This design was run with a modified .lib file in place of the original IHP SG13G2 PDK's. Gate delays, capacitances and power were changed (see the excerpt below), so these are not the results of the original IHP SG13G2. The PDK's .lef, .gds and wire RC files are unchanged.

File: src/rtl/tlp_pkg.sv
// Shared types and helpers for the TLP transmit path: beat payload, channel limits,
// and the round-robin index helper used by the pickers.
package tlp_pkg;

    localparam int unsigned TLP_BEAT_W = 64;
    localparam int unsigned MAX_CHAN   = 8;

    typedef struct packed {
        logic [TLP_BEAT_W-1:0] data;
        logic                  sop;
        logic                  eop;
    } tlp_beat_t;

    // Channel visited at search offset 'off' past the round-robin pointer.
    function automatic int unsigned rr_index(input int unsigned ptr,
                                             input int unsigned off,
                                             input int unsigned n);
        return (ptr + off) % n;
    endfunction

endpackage

File: src/rtl/rr_pick.sv
// Combinational round-robin picker: first request strictly after ptr_i (wrapping),
// returned both as index and one-hot, with a found flag.
module rr_pick
    import tlp_pkg::*;
#(
    parameter  int unsigned N  = 4,
    localparam int unsigned IW = $clog2(N)
) (
    input  logic [N-1:0]  req_i,
    input  logic [IW-1:0] ptr_i,
    output logic [N-1:0]  gnt_o,
    output logic [IW-1:0] idx_o,
    output logic          found_o
);

    logic [IW-1:0] cand;

    always_comb begin
        found_o = 1'b0;
        idx_o   = '0;
        cand    = '0;
        for (int unsigned k = 1; k <= N; k++) begin
            cand = IW'(rr_index(32'(ptr_i), k, N));
            if (!found_o && req_i[cand]) begin
                found_o = 1'b1;
                idx_o   = cand;
            end
        end
        gnt_o = found_o ? (N'(1) << idx_o) : '0;
    end

endmodule

File: src/rtl/tlp_tx_arbiter.sv
// Packet-aware round-robin merge of NUM_CHAN TLP streams onto one registered tx pipe.
// Optional per-channel packet / orphan-drop counters under TLP_TX_ARBITER_STATS_EN.
module tlp_tx_arbiter
    import tlp_pkg::*;
#(
    parameter  int unsigned NUM_CHAN   = 4,
    parameter  int unsigned DATA_WIDTH = 64,
    localparam int unsigned CW         = $clog2(NUM_CHAN)
) (
    input  logic                           pcieClk_in,
    input  logic                           reset_in,
    input  logic [NUM_CHAN*DATA_WIDTH-1:0] chanData_in,
    input  logic [NUM_CHAN-1:0]            chanSOP_in,
    input  logic [NUM_CHAN-1:0]            chanEOP_in,
    input  logic [NUM_CHAN-1:0]            chanValid_in,
    output logic [NUM_CHAN-1:0]            chanReady_out,
    output logic [DATA_WIDTH-1:0]          txData_out,
    output logic                           txSOP_out,
    output logic                           txEOP_out,
    output logic                           txValid_out,
    input  logic                           txReady_in,
    output logic [CW-1:0]                  curChan_out,
    output logic                           orphanErr_out
`ifdef TLP_TX_ARBITER_STATS_EN
    ,
    output logic [NUM_CHAN*16-1:0]         pktCount_out,
    output logic [15:0]                    dropCount_out
`endif
);

    typedef enum logic {S_IDLE, S_PASS} state_e;

    state_e                state_q;
    logic [CW-1:0]         rr_ptr_q, lock_q, cur_q;
    logic [DATA_WIDTH-1:0] data_q;
    logic                  valid_q, sop_q, eop_q, orphan_q;

    logic                  advance, found, xfer;
    logic [NUM_CHAN-1:0]   pick_gnt, orphan, ready;
    logic [CW-1:0]         pick_idx, gnt_idx;
    logic [DATA_WIDTH-1:0] gnt_data;
    logic                  gnt_sop, gnt_eop;

    rr_pick #(.N(NUM_CHAN)) u_pick (
        .req_i   (chanValid_in & chanSOP_in),
        .ptr_i   (rr_ptr_q),
        .gnt_o   (pick_gnt),
        .idx_o   (pick_idx),
        .found_o (found)
    );

    // Grant/ready: locked channel while passing a packet, else SOP winner plus orphan sink.
    always_comb begin
        advance = !valid_q || txReady_in;
        gnt_idx = (state_q == S_PASS) ? lock_q : pick_idx;
        orphan  = '0;
        ready   = '0;
        if (advance) begin
            if (state_q == S_PASS) begin
                ready[lock_q] = 1'b1;
            end else begin
                orphan = chanValid_in & ~chanSOP_in;
                ready  = pick_gnt | orphan;
            end
        end
        gnt_data = '0;
        gnt_sop  = 1'b0;
        gnt_eop  = 1'b0;
        for (int i = 0; i < int'(NUM_CHAN); i++) begin
            if (CW'(i) == gnt_idx) begin
                gnt_data = chanData_in[i*DATA_WIDTH +: DATA_WIDTH];
                gnt_sop  = chanSOP_in[i];
                gnt_eop  = chanEOP_in[i];
            end
        end
        xfer = advance && chanValid_in[gnt_idx] && ((state_q == S_PASS) || found);
    end

    always_ff @(posedge pcieClk_in) begin
        if (reset_in) begin
            state_q  <= S_IDLE;
            rr_ptr_q <= CW'(NUM_CHAN - 1);
            lock_q   <= '0;
            cur_q    <= '0;
            data_q   <= '0;
            valid_q  <= 1'b0;
            sop_q    <= 1'b0;
            eop_q    <= 1'b0;
            orphan_q <= 1'b0;
        end else begin
            if (advance) begin
                valid_q <= xfer;
                if (xfer) begin
                    data_q <= gnt_data;
                    sop_q  <= gnt_sop;
                    eop_q  <= gnt_eop;
                    cur_q  <= gnt_idx;
                end
            end
            if (|orphan) orphan_q <= 1'b1;
            case (state_q)
                S_IDLE: begin
                    if (xfer) begin
                        rr_ptr_q <= gnt_idx;
                        if (!gnt_eop) begin
                            state_q <= S_PASS;
                            lock_q  <= gnt_idx;
                        end
                    end
                end
                S_PASS: begin
                    if (xfer && gnt_eop) state_q <= S_IDLE;
                end
                default: state_q <= S_IDLE;
            endcase
        end
    end

    assign chanReady_out = ready;
    assign txData_out    = data_q;
    assign txSOP_out     = sop_q;
    assign txEOP_out     = eop_q;
    assign txValid_out   = valid_q;
    assign curChan_out   = cur_q;
    assign orphanErr_out = orphan_q;

`ifdef TLP_TX_ARBITER_STATS_EN
    logic [15:0] pkt_cnt_q [NUM_CHAN];
    logic [15:0] drop_cnt_q, drop_cnt_d;
    logic [4:0]  drop_sum;

    // Drop counter saturates; several orphans can be discarded in one cycle.
    always_comb begin
        drop_sum = '0;
        for (int i = 0; i < int'(NUM_CHAN); i++) drop_sum = drop_sum + 5'(orphan[i]);
        drop_cnt_d = ((17'(drop_cnt_q) + 17'(drop_sum)) > 17'h0FFFF)
                   ? 16'hFFFF : (drop_cnt_q + 16'(drop_sum));
    end

    always_ff @(posedge pcieClk_in) begin
        if (reset_in) begin
            for (int i = 0; i < int'(NUM_CHAN); i++) pkt_cnt_q[i] <= '0;
            drop_cnt_q <= '0;
        end else begin
            for (int i = 0; i < int'(NUM_CHAN); i++) begin
                if (xfer && gnt_eop && (gnt_idx == CW'(i))) pkt_cnt_q[i] <= pkt_cnt_q[i] + 16'd1;
            end
            drop_cnt_q <= drop_cnt_d;
        end
    end

    for (genvar g = 0; g < int'(NUM_CHAN); g++) begin : g_pkt
        assign pktCount_out[g*16 +: 16] = pkt_cnt_q[g];
    end
    assign dropCount_out = drop_cnt_q;
`endif

endmodule

File: config.mk
export PLATFORM = ihp-sg13g2
export DESIGN_NAME = tlp_tx_arbiter
export DESIGN_NICKNAME = d
export VERILOG_FILES = /design/src/rtl/tlp_pkg.sv /design/src/rtl/rr_pick.sv /design/src/rtl/tlp_tx_arbiter.sv
export SDC_FILE = /design/constraint.sdc
export NUM_CORES = 1
export LEC_CHECK = 0
export ABC_AREA = 1
export BUFFER_PORTS_ARGS = -buffer_cell sg13g2_buf_2
export CAP_MARGIN = 20
export CORE_MARGIN = 20
export CORE_UTILIZATION = 46
export CTS_BUF_LIST = sg13g2_buf_8
export CTS_CLUSTER_DIAMETER = 30
export DETAILED_ROUTE_END_ITERATION = 16
export LIB_FILES = /design/modified/sg13g2_stdcell_typ_1p20V_25C.lib
export PLACE_DENSITY = 0.82
export SYNTH_ARGS = -nofsm -noshare
export SYNTH_HDL_FRONTEND = slang
export SYNTH_SLANG_ARGS = --single-unit
export TNS_END_PERCENT = 1
File: constraint.sdc
create_clock -name pcieClk_in -period 3 [get_ports pcieClk_in]
set_input_delay 0 -clock pcieClk_in [delete_from_list [all_inputs] [get_ports pcieClk_in]]
set_output_delay 0 -clock pcieClk_in [all_outputs]
set_load 0.1 [all_outputs]
File: ihp-sg13g2_excerpts/config.mk
# From ihp-sg13g2/config.mk (excerpt)
# The design's config.mk overrides what is set with ?=.
export DONT_USE_CELLS += \
sg13g2_lgcp_1 \
sg13g2_sighold \
sg13g2_slgcp_1 \
sg13g2_dfrbp_2
export CORE_MARGIN ?= 17.5
export PLACE_DENSITY ?= 0.65
export MIN_ROUTING_LAYER    ?= Metal2
export MAX_ROUTING_LAYER    ?= Metal5
File: ihp-sg13g2_excerpts/tech.lef
# From ihp-sg13g2/lef/sg13g2_tech.lef (excerpt)
LAYER Metal1
  TYPE ROUTING ;
  DIRECTION HORIZONTAL ;
  PITCH 0.42 ;
  WIDTH 0.16 ;
END Metal1
LAYER Metal2
  TYPE ROUTING ;
  DIRECTION VERTICAL ;
  PITCH 0.48 ;
  WIDTH 0.20 ;
END Metal2
LAYER Metal3
  TYPE ROUTING ;
  DIRECTION HORIZONTAL ;
  PITCH 0.42 ;
  WIDTH 0.20 ;
END Metal3
LAYER Metal4
  TYPE ROUTING ;
  DIRECTION VERTICAL ;
  PITCH 0.48 ;
  WIDTH 0.20 ;
END Metal4
LAYER Metal5
  TYPE ROUTING ;
  DIRECTION HORIZONTAL ;
  PITCH 0.42 ;
  WIDTH 0.20 ;
END Metal5
# From ihp-sg13g2/lef/sg13g2_stdcell.lef (excerpt)
SITE CoreSite
  CLASS CORE ;
  SIZE 0.48 BY 3.78 ;
END CoreSite
File: ihp-sg13g2_excerpts/setRC.tcl
# From ihp-sg13g2/setRC.tcl (excerpt)
# kohm/um and pF/um, for estimates until the routed wires are extracted.
set_layer_rc -layer Metal2 -resistance 2.53519E-03 -capacitance 1.69121E-04
set_layer_rc -layer Metal3 -resistance 1.54329E-03 -capacitance 1.82832E-04
set_layer_rc -layer Metal4 -resistance 6.31424E-04 -capacitance 1.66454E-04
set_layer_rc -layer Metal5 -resistance 6.84051E-04 -capacitance 8.57431E-05
set_wire_rc -signal -resistance 2.07259E-03 -capacitance 1.73072E-04
set_wire_rc -clock -resistance 2.48603E-03 -capacitance 1.44812E-04
File: ihp-sg13g2_excerpts/modified/cells.lib
/* Modified .lib (not the original IHP SG13G2 values) */
/* An excerpt, not the whole library; the values are the modified ones that the flow read. It holds,
   for a selection of cell families, the type with the most total area after synthesis of run 1.
   Some cells of the worst setup path after synthesis of run 1 are included. Some of that path's
   arcs have their delay table, with only the index points near the path's slews and loads. Of an
   arc's conditions, only those that set its delay on the path are kept. Further tables are
   examples, with their first few index points only. Everything else is left out. */
/* /design/modified/sg13g2_stdcell_typ_1p20V_25C.lib (modified) */
library (sg13g2_stdcell_typ_1p20V_25C) {
  delay_model : table_lookup;
  capacitive_load_unit (1,pf);
  leakage_power_unit : "1pW";
  time_unit : "1ns";
  voltage_unit : "1V";
  input_threshold_pct_fall : 50;
  input_threshold_pct_rise : 50;
  nom_voltage : 1.2;
  output_threshold_pct_fall : 50;
  output_threshold_pct_rise : 50;
  slew_lower_threshold_pct_fall : 20;
  slew_lower_threshold_pct_rise : 20;
  slew_upper_threshold_pct_fall : 80;
  slew_upper_threshold_pct_rise : 80;
  power_lut_template (POWER_7x7ds1) {
    variable_1 : input_transition_time;
    variable_2 : total_output_net_capacitance;
  }
  lu_table_template (TIMING_DELAY_7x7ds1) {
    variable_1 : input_net_transition;
    variable_2 : total_output_net_capacitance;
  }
  power_lut_template (passive_POWER_7x1ds1) {
    variable_1 : input_transition_time;
  }
  cell (sg13g2_a21oi_1) {
    area : 9.072;
    pin (Y) {
      direction : "output";
      function : "!((A1*A2)+B1)";
      timing () {
        related_pin : "B1";
        timing_sense : negative_unate;
        timing_type : combinational;
        when : "(A1 * !A2)";
        cell_fall (TIMING_DELAY_7x7ds1) {
          index_1 ("0.0186, 0.0966");
          index_2 ("0.001, 0.0234");
          values ( \
            "0.0311655, 0.104094", \
            "0.0616679, 0.168732" \
          );
        }
      }
    }
    pin (A1) {
      direction : "input";
      capacitance : 0.00256183;
    }
    pin (A2) {
      direction : "input";
      capacitance : 0.00259207;
    }
    pin (B1) {
      direction : "input";
      capacitance : 0.00244655;
    }
  }
  cell (sg13g2_a22oi_1) {
    area : 10.8486;
    cell_leakage_power : 141.642;
    pin (Y) {
      direction : "output";
      function : "!((A1*A2)+(B1*B2))";
      internal_power () {
        related_pin : "B2";
        rise_power (POWER_7x7ds1) {
          index_1 ("0.0186, 0.0966, 0.174");
          index_2 ("0.001, 0.0234");
          values ( \
            "0.00225358, 0.00246638", \
            "0.00202296, 0.00226946", \
            "0.0020686, 0.00225255" \
          );
        }
      }
    }
    pin (A1) {
      direction : "input";
      capacitance : 0.00263807;
    }
    pin (A2) {
      direction : "input";
      capacitance : 0.00263134;
    }
    pin (B1) {
      direction : "input";
      capacitance : 0.00258219;
    }
    pin (B2) {
      direction : "input";
      capacitance : 0.00256308;
    }
  }
  cell (sg13g2_and2_1) {
    area : 9.072;
    cell_leakage_power : 183.021;
    pin (X) {
      direction : "output";
      function : "(A*B)";
      timing () {
        related_pin : "A";
        timing_sense : positive_unate;
        timing_type : combinational;
        cell_rise (TIMING_DELAY_7x7ds1) {
          index_1 ("0.0186, 0.0966, 0.174");
          index_2 ("0.001, 0.0234");
          values ( \
            "0.0921535, 0.187764", \
            "0.136897, 0.233861", \
            "0.166259, 0.264371" \
          );
        }
      }
    }
    pin (A) {
      direction : "input";
      capacitance : 0.0019832;
    }
    pin (B) {
      direction : "input";
      capacitance : 0.00197817;
    }
  }
  cell (sg13g2_buf_1) {
    area : 7.2576;
    cell_leakage_power : 189.745;
    pin (X) {
      direction : "output";
      function : "A";
    }
    pin (A) {
      direction : "input";
      capacitance : 0.00183335;
    }
  }
  cell (sg13g2_buf_8) {
    area : 23.5872;
    pin (X) {
      direction : "output";
      function : "A";
      timing () {
        related_pin : "A";
        timing_sense : positive_unate;
        timing_type : combinational;
        cell_fall (TIMING_DELAY_7x7ds1) {
          index_1 ("0.0186, 0.0966");
          index_2 ("0.001, 0.1872, 0.312");
          values ( \
            "0.0964524, 0.196734, 0.251382", \
            "0.153303, 0.255435, 0.310175" \
          );
        }
      }
    }
    pin (A) {
      direction : "input";
      capacitance : 0.00693828;
    }
  }
  cell (sg13g2_dfrbpq_1) {
    area : 48.9888;
    cell_leakage_power : 934.244;
    pin (Q) {
      direction : "output";
      function : "IQ";
      timing () {
        related_pin : "CLK";
        timing_sense : non_unate;
        timing_type : rising_edge;
        cell_fall (TIMING_DELAY_7x7ds1) {
          index_1 ("0.0186, 0.0966, 0.174");
          index_2 ("0.001, 0.0234");
          values ( \
            "0.277713, 0.376412", \
            "0.345409, 0.444335", \
            "0.390919, 0.489793" \
          );
        }
      }
    }
    pin (CLK) {
      direction : "input";
      capacitance : 0.0026035;
      internal_power () {
        rise_power (passive_POWER_7x1ds1) {
          index_1 ("0.0186, 0.0966");
          values ( \
            "0.00850604, 0.00820859" \
          );
        }
      }
    }
    pin (D) {
      direction : "input";
      capacitance : 0.00133444;
    }
    pin (RESET_B) {
      direction : "input";
      capacitance : 0.00478146;
    }
    ff (IQ,IQN) {
      clear : "RESET_B'";
      clocked_on : "CLK";
      next_state : "D";
    }
  }
  cell (sg13g2_inv_1) {
    area : 5.4432;
    cell_leakage_power : 88.8345;
    pin (Y) {
      direction : "output";
      function : "!(A)";
    }
    pin (A) {
      direction : "input";
      capacitance : 0.00212191;
    }
  }
  cell (sg13g2_inv_8) {
    area : 18.144;
    pin (Y) {
      direction : "output";
      function : "!(A)";
      timing () {
        related_pin : "A";
        timing_sense : negative_unate;
        timing_type : combinational;
        cell_rise (TIMING_DELAY_7x7ds1) {
          index_1 ("0.0186, 0.0966, 0.174");
          index_2 ("0.001, 0.1872");
          values ( \
            "0.0274373, 0.142175", \
            "0.0504833, 0.213385", \
            "0.0614935, 0.269914" \
          );
        }
      }
    }
    pin (A) {
      direction : "input";
      capacitance : 0.0166135;
    }
  }
  cell (sg13g2_nand2_1) {
    area : 7.2576;
    cell_leakage_power : 127.556;
    pin (Y) {
      direction : "output";
      function : "!(A*B)";
    }
    pin (A) {
      direction : "input";
      capacitance : 0.0024819;
    }
    pin (B) {
      direction : "input";
      capacitance : 0.00256118;
    }
  }
  cell (sg13g2_nand3_1) {
    area : 9.072;
    pin (Y) {
      direction : "output";
      function : "!(A*B*C)";
      timing () {
        related_pin : "B";
        timing_sense : negative_unate;
        timing_type : combinational;
        cell_fall (TIMING_DELAY_7x7ds1) {
          index_1 ("0.0186, 0.0966");
          index_2 ("0.001, 0.0234, 0.039");
          values ( \
            "0.0730413, 0.258441, 0.385852", \
            "0.108642, 0.305599, 0.433653" \
          );
        }
      }
    }
    pin (A) {
      direction : "input";
      capacitance : 0.0024766;
    }
    pin (B) {
      direction : "input";
      capacitance : 0.00258816;
    }
    pin (C) {
      direction : "input";
      capacitance : 0.00256209;
    }
  }
  cell (sg13g2_nor2_1) {
    area : 7.2576;
    cell_leakage_power : 78.7773;
    pin (Y) {
      direction : "output";
      function : "!(A+B)";
      timing () {
        related_pin : "A";
        timing_sense : negative_unate;
        timing_type : combinational;
        cell_fall (TIMING_DELAY_7x7ds1) {
          index_1 ("0.0186, 0.0966");
          index_2 ("0.001, 0.0234");
          values ( \
            "0.0372176, 0.113456", \
            "0.0761263, 0.182406" \
          );
        }
      }
      internal_power () {
        related_pin : "B";
        rise_power (POWER_7x7ds1) {
          index_1 ("0.0186, 0.0966");
          index_2 ("0.001, 0.0234");
          values ( \
            "0.00124528, 0.00147819", \
            "0.00119877, 0.00133699" \
          );
        }
      }
    }
    pin (A) {
      direction : "input";
      capacitance : 0.00264539;
    }
    pin (B) {
      direction : "input";
      capacitance : 0.00253958;
    }
  }
  cell (sg13g2_o21ai_1) {
    area : 9.072;
    cell_leakage_power : 235.55;
    pin (Y) {
      direction : "output";
      function : "!((A1+A2)*B1)";
      timing () {
        related_pin : "A1";
        timing_sense : negative_unate;
        timing_type : combinational;
        cell_rise (TIMING_DELAY_7x7ds1) {
          index_1 ("0.0186, 0.0966, 0.174");
          index_2 ("0.001, 0.0234");
          values ( \
            "0.0848887, 0.284006", \
            "0.121092, 0.325161", \
            "0.144633, 0.360382" \
          );
        }
      }
    }
    pin (A1) {
      direction : "input";
      capacitance : 0.00374242;
    }
    pin (A2) {
      direction : "input";
      capacitance : 0.00370807;
    }
    pin (B1) {
      direction : "input";
      capacitance : 0.00356269;
    }
  }
  cell (sg13g2_tiehi) {
    area : 7.2576;
    cell_leakage_power : 72.5826;
    pin (L_HI) {
      direction : "output";
      function : "1";
    }
  }
  cell (sg13g2_xor2_1) {
    area : 14.5152;
    cell_leakage_power : 240.262;
    pin (X) {
      direction : "output";
      function : "(A^B)";
      timing () {
        related_pin : "A";
        timing_sense : non_unate;
        timing_type : combinational;
        cell_rise (TIMING_DELAY_7x7ds1) {
          index_1 ("0.0186, 0.0966, 0.174");
          index_2 ("0.001, 0.0234");
          values ( \
            "0.0575517, 0.186854", \
            "0.0855928, 0.219292", \
            "0.102753, 0.246597" \
          );
        }
      }
    }
    pin (A) {
      direction : "input";
      capacitance : 0.00511329;
    }
    pin (B) {
      direction : "input";
      capacitance : 0.00457069;
    }
  }
}
(results with the modified .lib)
Use of the excerpt's cells after synthesis of run 1
instances and area
  cell type         number  area of all instances (um2)
  dfrbpq_1          75      3674.2
  a22oi_1           129     1399.5
  a21oi_1           120     1088.6
  nor2_1            52      377.4
  nand2_1           48      348.4
  o21ai_1           29      263.1
  buf_1             33      239.5
  nand3_1           21      190.5
  and2_1            19      172.4
  buf_8             6       141.5
  inv_1             18      98.0
  inv_8             1       18.1
  xor2_1            1       14.5
  tiehi             1       7.3
  other types (12)  44      475.4
  total             597     8508.3

Slew, load and delay along the worst setup path after synthesis of run 1
No wires, ideal clock.

start of the path
  path kind = reg-to-reg
  clock arrival at the launching flip-flop = 0.0000 ns

arcs
  cell type  timing arc  edges         slew at the input (ns)  load (pF)  arc delay (ns)  output arrival (ns)
  dfrbpq_1   CLK to Q    rise to fall  0.0000                  0.0068     0.2872          0.2872
  buf_8      A to X      fall to fall  0.0561                  0.0410     0.1455          0.4328
  inv_8      A to Y      fall to rise  0.0488                  0.0180     0.0486          0.4813
  nand3_1    A to Y      rise to fall  0.0375                  0.0072     0.1212          0.6025
  nand3_1    A to Y      fall to rise  0.1170                  0.0051     0.0942          0.6967
  nand2_2    B to Y      rise to fall  0.0783                  0.0074     0.0918          0.7884
  nand3_1    A to Y      fall to rise  0.0612                  0.0027     0.0604          0.8489
  nand3_1    B to Y      rise to fall  0.0567                  0.0098     0.1657          1.0146
  nand2_1    A to Y      fall to rise  0.1491                  0.0025     0.0790          1.0936
  nand2_1    A to Y      rise to fall  0.0724                  0.0100     0.1219          1.2155
  nor2_2     A to Y      fall to rise  0.1040                  0.0090     0.1346          1.3501
  nand2_1    A to Y      rise to fall  0.1055                  0.0024     0.0847          1.4349
  nand2_1    A to Y      fall to rise  0.0590                  0.0026     0.0535          1.4883
  nor2_1     A to Y      rise to fall  0.0524                  0.0095     0.0879          1.5762
  nor2b_2    A to Y      fall to rise  0.0677                  0.0097     0.1055          1.6817
  nand2_2    A to Y      rise to fall  0.0974                  0.0110     0.1032          1.7849
  buf_8      A to X      fall to fall  0.0791                  0.0391     0.1614          1.9463
  buf_8      A to X      fall to fall  0.0489                  0.0239     0.1309          2.0772
  a21oi_1    B1 to Y     fall to rise  0.0390                  0.0025     0.0847          2.1619
  a21oi_1    B1 to Y     rise to fall  0.0774                  0.0025     0.0607          2.2226
  nor2_1     B to Y      fall to rise  0.1866                  0.0013     0.1102          2.3328

end of the path
  arrival time = 2.3328 ns
  required time = 2.7510 ns
  path slack = 0.4182 ns

(results with the modified .lib)
==> reports/qor.csv, run 1 <==
stage,metric,value,unit
clocking,Num Clock Sinks,75,
floorplan,Well Taps,0,
finish,share of cells above drive strength 1,42.0,%
worst_setup_path,Worst EP required,3.09,ns
floorplan,die area,0.0310,mm2
floorplan,core area,0.0180,mm2
grt,largest net degree at the start of global routing,17,
synthesis,Synth Instances,597,
synthesis,most common cell in the netlist,a22oi_1,
worst_setup_path,critical path arrival,3.25,ns
worst_setup_path,crit-path max cell delay,0.38,ns
grt,global-route wire length before repair,43500,um
timing,Fin Setup TNS,-3.45,ns
worst_setup_path,slowest cell on the critical path,dfrbpq_2,
timing,"Period Utilization, post-route",105,%
outcome,failing checks,"max-fanout violations, negative setup slack",
power_and_ir_drop,PD cells,511,mW/mm2
worst_setup_path,FF-to-FF End,txData_out[4],
power_and_ir_drop,Clk pwr share,8.1,%
timing,clock period minus worst slack,3.16,ns
synthesis,Post-Syn Area,0.00851,mm2
finish,ANT cells,0,
clocking,clk root buf,buf_8,
place,placed instance area,0.0124,mm2
timing,RSZ-0062 raised after global routing,true,
worst_setup_path,crit path cell chain,buf_8 -> inv_8 -> nand3_1 -> nand2_2 -> nand2_1 -> o21ai_1 -> nand2_1 -> nand3_1 -> nand2_1 -> nand2_2 -> nor2_2 -> nand2_2 -> nand2_2 -> nor2_2 -> buf_1 -> nor3_2 -> buf_8 -> buf_16 -> o21ai_1 -> a21oi_1,
floorplan,IO Pins,345,
timing,max-fanout violation count,1,
synthesis,YS warnings,1,
power_and_ir_drop,leakage,531,nW
synthesis,Area contributors post-synth,"dfrbpq_1 (43%), a22oi_1 (16%), a21oi_1 (13%)",
timing,Worst slew margin,85.8,%
routing,drt drc,0,
finish,Util after Layout,76.4,%
timing,Slew Limit Fails,0,
routing,Via-to-Cell Ratio,5.61,
power_and_ir_drop,Switch Pwr,3.66,mW
timing,Post-Route Skew,0.00416,ns
synthesis,Synth area leader,dfrbpq_1,
synthesis,most used flip-flop cell after synthesis,dfrbpq_1,
hold_path,worst min path class,in -> reg,
timing,final hold viol count,0,
timing,final setup margin,-0.164,ns
routing,detailed-route via count,6227,
power_and_ir_drop,Pint,3.35,mW
timing,Setup Viol. Count Final,52,
synthesis,flop and latch count out of synthesis,75,
grt,vias in the first global route,6298,
job,Max Cap Viol,0,
clocking,"Reg clk slew, reported paths",0.05,ns
synthesis,mean post-synth cell area,14.3,um2
hold_path,Worst Hold Path Cells,5,
clocking,latest clock arrival within the worst-skew pair,0.34,ns
worst_setup_path,CP endpoint kind,register,
finish,area of the multi-input gates,0.00426,mm2
synthesis,top-area cell type share of the netlist area,43.2,%
routing,drt wl/cell,27.3,um
hold_path,Worst Hold End,txData_out[60],
timing,hold slack,0.108,ns
finish,Layout Nets,1378,
place,input/output buffers,344,
synthesis,most frequent cells after synthesis,"a22oi_1 (129), a21oi_1 (120), dfrbpq_1 (75)",
power_and_ir_drop,combinational share of power,69.5,%
synthesis,number of library cell types mapped by synthesis,26,
grt,gr usage total,12.5,%
clocking,depth of the CTS H-tree,4,
finish,Finished Cell Area,0.0137,mm2
floorplan,Die Wd,176,um
worst_setup_path,crit-path most repeated cell,nand2_2,
synthesis,register area share after synthesis,43.2,%
grt,initial antenna violation count,0,
power_and_ir_drop,Pwr Total,7.02,mW
floorplan,Starting Density,47.4,%
worst_setup_path,CP Max Fanout,8,
clocking,CTS tree,built,
grt,total gr overflow,0,
hold_path,HP Start,chanData_in[252],
floorplan,chip height,176,um
finish,Reg area,0.00368,mm2
worst_setup_path,Worst setup SP type,register,
finish,fillers,861,
routing,DR iter-0 viols,379,
worst_setup_path,worst reg2reg setup slack,-0.16,ns
floorplan,Rows,35,
worst_setup_path,"Buf+Inv Stages, Crit Path",5,
timing,worst-margin pin slew,0.357,ns
worst_setup_path,critical path's top delay family,simple AND/OR/NAND/NOR gates,
power_and_ir_drop,Flop pwr share,22.4,%
timing,Max Clk Rate,316,MHz
place,gpl congestion,0.647,
finish,area grow syn2layout,61.3,%
place,hpwl dp,24900,um
power_and_ir_drop,sw frac,52.2,%
routing,remaining antenna violation count after routing,0,
power_and_ir_drop,maximum vdd ir drop,0.00847,V
clocking,CTS Buf Count,17,
routing,DRT Pass-1 Iters,5,
worst_setup_path,Setup Crit Path Kind,reg -> reg,
outcome,run status,"complete, but fails checks",
worst_setup_path,launch point of the worst reg-to-reg path,rr_ptr_q[0],
clocking,Max clock buf depth,2,
worst_setup_path,Reg2Reg Depth,20,
routing,Post-Route WL,30300,um
-- timing repair --
| action | 4_1_cts | 5_1_grt |
|---|---|---|
| gates resized for setup | 59 | 51 |
| hold buffers | 2 | 0 |
| endpoints found under the hold margin | 4 | 0 |
| setup buffers | 15 | 10 |
| setup endpoints to repair | 72 | 77 |
| pin swaps | 6 | 12 |
-- routing by layer --
metal / GRT usage (%) / vias up / wire, um
Metal5: 0 / - / 0
Metal4: 0.0733 / 0 / 1270
Metal3: 20.6 / 216 / 14000
Metal2: 30.5 / 2816 / 15000
Metal1: - / 3195 / -
-- cells in the final DEF (no fill, tap or decap), drive strengths merged, types with 4 or more instances in the layout --
master / synthesis / final
buf: 55 / 487
a22oi: 129 / 129
a21oi: 121 / 121
tiehi: 1 / 75
dfrbpq: 75 / 75
nor2: 55 / 55
nand2: 55 / 55
o21ai: 29 / 29
inv: 20 / 25
nand3: 21 / 21
and2: 19 / 19
nand4: 5 / 5
nand2b: 4 / 4
nor2b: 4 / 4
-- cells by family after synthesis --
logic type | share of synthesized area, %
compound gates | 32.8
xor+xnor | 0.171
buf+inv | 7.95
flops | 43.2
other cells | 0.0853
simple gates | 15.8
-- flip-flops by register name (all words and copies together), names as in the netlist --
| name | flops |
|---|---|
| curChan_out | 2 |
| lock_q | 2 |
| orphanErr_out | 1 |
| rr_ptr_q | 2 |
| state_q | 1 |
| txData_out | 64 |
| txEOP_out | 1 |
| txSOP_out | 1 |
| txValid_out | 1 |
-- per-stage QoR --
stage | cells | worst slack (ns)
global route | 1110 | -0.429
finish | 1110 | -0.164
floorplan | 671 | 0.418
global placement | 1061 | -0.0719
detailed placement | 1061 | -0.211
CTS | 1100 | -0.0288
-- worst register-to-register path, stage by stage, from the launching register on --
cell	delay, ns
dfrbpq_2	0.38
buf_8	0.15
inv_8	0.05
nand3_1	0.07
nand2_2	0.11
nand2_1	0.10
o21ai_1	0.08
nand2_1	0.07
nand3_1	0.25
nand2_1	0.13
nand2_2	0.13
nor2_2	0.13
nand2_2	0.09
nand2_2	0.06
nor2_2	0.06
buf_1	0.12
nor3_2	0.30
buf_8	0.27
buf_16	0.14
o21ai_1	0.10
a21oi_1	0.14
-- power groups by stage --
| stage | clock, mW | combinational (mW) | sequential [mW] |
|---|---|---|---|
| detailed placement | 0 | 4.03 | 1.58 |
| global placement | 0 | 3.98 | 1.57 |
| global route | 0.617 | 5.24 | 1.60 |
| floorplan | 0 | 1.89 | 2.66 |
| finish | 0.569 | 4.88 | 1.57 |
| CTS | 0.579 | 4.43 | 1.57 |
-- final cells by class --
| type | instances | area share [%] |
|---|---|---|
| Timing Repair Buffer | 472 | 34.1 |
| Multi-Input combinational cell | 446 | 31.1 |
| Sequential cell | 75 | 26.8 |
| Tie cell | 75 | 3.96 |
| Clock buffer | 17 | 2.92 |
| Inverter | 20 | 0.938 |
| Clock inverter | 5 | 0.198 |
-- worst max path at each step --
stage	endpoint	start	cells past startpoint
detailed placement	txData_out[50]	rr_ptr_q[0]	21
finish	txData_out[4]	rr_ptr_q[0]	20
global placement	txData_out[0]	rr_ptr_q[0]	18
global route	txData_out[4]	rr_ptr_q[0]	19
floorplan	txData_out[26]	rr_ptr_q[0]	20
CTS	txData_out[29]	rr_ptr_q[0]	18
(Power assumes the default switching activity.)
==> inputs of run 2 (changes only) <==
--- a/config.mk
+++ b/config.mk
@@ -15,6 +15,7 @@
 export DETAILED_ROUTE_END_ITERATION = 16
 export LIB_FILES = /design/modified/sg13g2_stdcell_typ_1p20V_25C.lib
 export PLACE_DENSITY = 0.82
+export SETUP_SLACK_MARGIN = 0.2
 export SYNTH_ARGS = -nofsm -noshare
 export SYNTH_HDL_FRONTEND = slang
 export SYNTH_SLANG_ARGS = --single-unit
(results with the modified .lib)
==> reports/qor.csv, run 2 (same netlist as run 1, synthesis figures left out) <==
stage,metric,value,unit,change
timing,Max Clk Rate,318,MHz,+0.72%
timing,clock period minus worst slack,3.14,ns,-0.0227 ns
finish,fillers,830,,-3.6%
grt,vias in the first global route,6384,,+1.4%
clocking,"Reg clk slew, reported paths",0.05,ns,about the same
timing,Setup Viol. Count Final,56,,+7.7%
clocking,Max clock buf depth,2,,unchanged
power_and_ir_drop,leakage,531,nW,about the same
worst_setup_path,crit-path max cell delay,0.38,ns,about the same
floorplan,Die Wd,176,um,unchanged
clocking,depth of the CTS H-tree,4,,unchanged
timing,max-fanout violation count,1,,unchanged
power_and_ir_drop,maximum vdd ir drop,0.00746,V,-12%
finish,"commonest cells after routing, fill and taps aside","buf_2 (373), a22oi_1 (129), a21oi_1 (91), tiehi (75), dfrbpq_1 (74)",,
routing,drt drc,0,,unchanged
clocking,CTS Buf Count,17,,unchanged
finish,area grow syn2layout,63.1,%,
worst_setup_path,worst reg2reg setup slack,-0.14,ns,+0.02 ns
power_and_ir_drop,Clk pwr share,7.9,%,-0.2 points
floorplan,core area,0.0180,mm2,unchanged
power_and_ir_drop,PD cells,517,mW/mm2,+1.2%
grt,gr usage total,12.9,%,+0.40 points
power_and_ir_drop,Pint,3.44,mW,+2.6%
worst_setup_path,crit-path most repeated cell,nand3_1,,
timing,worst-margin pin slew,0.352,ns,-0.00472 ns
clocking,latest clock arrival within the worst-skew pair,0.34,ns,about the same
finish,area of the multi-input gates,0.00435,mm2,+2.1%
finish,ANT cells,0,,unchanged
routing,DR iter-0 viols,495,,+31%
worst_setup_path,Worst setup SP type,register,,
floorplan,Rows,35,,unchanged
floorplan,chip height,176,um,unchanged
worst_setup_path,CP endpoint kind,register,,
routing,drt wl/cell,27.8,um,+1.7%
clocking,CTS tree,built,,
routing,Post-Route WL,30700,um,+1.2%
power_and_ir_drop,Switch Pwr,3.74,mW,+2.2%
worst_setup_path,critical path's top delay family,simple AND/OR/NAND/NOR gates,,
floorplan,Well Taps,0,,unchanged
power_and_ir_drop,Flop pwr share,21.9,%,-0.5 points
worst_setup_path,"Buf+Inv Stages, Crit Path",4,,-1
routing,DRT Pass-1 Iters,4,,-1
grt,largest net degree at the start of global routing,17,,unchanged
worst_setup_path,Setup Crit Path Kind,reg -> reg,,
power_and_ir_drop,sw frac,52.1,%,-0.095 points
routing,detailed-route via count,6242,,+0.24%
grt,total gr overflow,0,,unchanged
grt,global-route wire length before repair,44700,um,+2.7%
timing,Slew Limit Fails,0,,unchanged
hold_path,worst min path class,in -> reg,,
timing,Worst slew margin,85.9,%,+0.19 points
outcome,run status,"complete, but fails checks",,
finish,Layout Nets,1372,,-0.44%
finish,"commonest non-fill, non-tap cell in the layout",buf_2,,
clocking,Num Clock Sinks,75,,unchanged
floorplan,die area,0.0310,mm2,unchanged
worst_setup_path,Worst EP required,3.05,ns,-0.04 ns
routing,Via-to-Cell Ratio,5.65,,+0.79%
place,gpl congestion,0.647,,unchanged
job,Max Cap Viol,0,,unchanged
timing,final setup margin,-0.141,ns,+0.0227 ns
timing,final hold viol count,0,,unchanged
grt,initial antenna violation count,0,,unchanged
worst_setup_path,crit path cell chain,buf_8 -> inv_8 -> nand3_1 -> nand3_1 -> nand2_2 -> nand2_1 -> nand3_1 -> nand3_1 -> nand2_2 -> nor2_2 -> nand2_1 -> nand2_1 -> nor2_2 -> buf_1 -> nor3_2 -> buf_2 -> nand2_2 -> nand2_1 -> nand3_1,,
worst_setup_path,critical path arrival,3.19,ns,-0.06 ns
worst_setup_path,slowest cell on the critical path,dfrbpq_2,,
timing,hold slack,0.104,ns,-0.00455 ns
timing,"Period Utilization, post-route",105,%,-0.76 points
finish,number of flip-flops under the largest register name,64,,unchanged
outcome,failing checks,"max-fanout violations, negative setup slack",,
timing,Post-Route Skew,0.00679,ns,+0.00263 ns
place,input/output buffers,344,,unchanged
finish,share of cells above drive strength 1,44.3,%,+2.3 points
power_and_ir_drop,Pwr Total,7.18,mW,+2.4%
timing,RSZ-0062 raised after global routing,true,,
worst_setup_path,CP Max Fanout,7,,-1
finish,Reg area,0.00368,mm2,unchanged
place,hpwl dp,24900,um,unchanged
routing,remaining antenna violation count after routing,0,,unchanged
power_and_ir_drop,combinational share of power,70.2,%,+0.7 points
floorplan,Starting Density,47.4,%,unchanged
floorplan,IO Pins,345,,unchanged
clocking,clk root buf,buf_8,,
-- run 2: cell types whose count changed in the layout (fill, tap and decap cells not counted), moves of 4 or more --
cell / previous run / this run
a21oi_1: 108 / 91
a21oi_2: 13 / 30
buf_1: 62 / 50
buf_4: 6 / 12
buf_8: 47 / 41
buf_16: 1 / 5
-- run 2: worst paths after layout --
path | startpoint | end | depth (start not counted)
hold / removal | chanData_in[252] | txData_out[60] | 5
setup / recovery | rr_ptr_q[0] | rr_ptr_q[0] | 19
hold reg to reg | orphanErr_out | orphanErr_out | 2
setup reg to reg | rr_ptr_q[0] | rr_ptr_q[0] | 19
-- run 2: worst min-delay path: cells and delay by family --
kind / cells / cell delay [ns]
AO/OA/AOI/OAI: 3 / 0.25
AND/OR/NAND/NOR: 1 / 0.05
buffers and inverters: 1 / 0.08
-- run 2: area by class of cell --
cell class	instances	share of cell area (%)
clock buffers	17	2.89
clock inverters	5	0.196
inverters	20	0.967
multi-input cells	446	31.4
flip-flops and latches	75	26.5
tie cells	75	3.92
repair buffers	466	34.2
-- run 2: layer usage --
layer | vias up | track usage (%) | wire length [um]
Metal1 | 3184 | - | -
Metal2 | 2842 | 31.8 | 15200
Metal3 | 216 | 21.0 | 14100
Metal4 | 0 | 0.235 | 1340
Metal5 | - | 0 | 0
-- run 2: stage by stage --
stage | utilization, % | instances | area (um2) | worst slack (ns) | TNS [ns]
3_3_place_gp | 69.0 | 1061 | 12400 | -0.0719 | -0.570
5_1_grt | 77.2 | 1104 | 13900 | -0.396 | -20.54
6_report | 77.2 | 1104 | 13900 | -0.141 | -2.61
3_5_place_dp | 69.0 | 1061 | 12400 | -0.211 | -5.91
4_1_cts | 76.7 | 1102 | 13800 | -0.00517 | -0.00517
2_1_floorplan | - | 671 | 9050 | 0.418 | 0
-- run 2: power groups by stage --
stage / clock network, mW / logic [mW] / registers [mW]
2_1_floorplan: 0 / 1.89 / 2.66
5_1_grt: 0.614 / 5.40 / 1.60
3_5_place_dp: 0 / 4.03 / 1.58
6_report: 0.567 / 5.04 / 1.58
3_3_place_gp: 0 / 3.98 / 1.57
4_1_cts: 0.579 / 4.85 / 1.57
-- run 2: timing repair --
item | CTS | global route
setup buffers | 17 | 2
hold buffers | 2 | 0
pin swaps | 30 | 20
hold endpoints to repair | 4 | 0
endpoints found under the setup margin | 76 | 77
gates resized for setup | 123 | 18
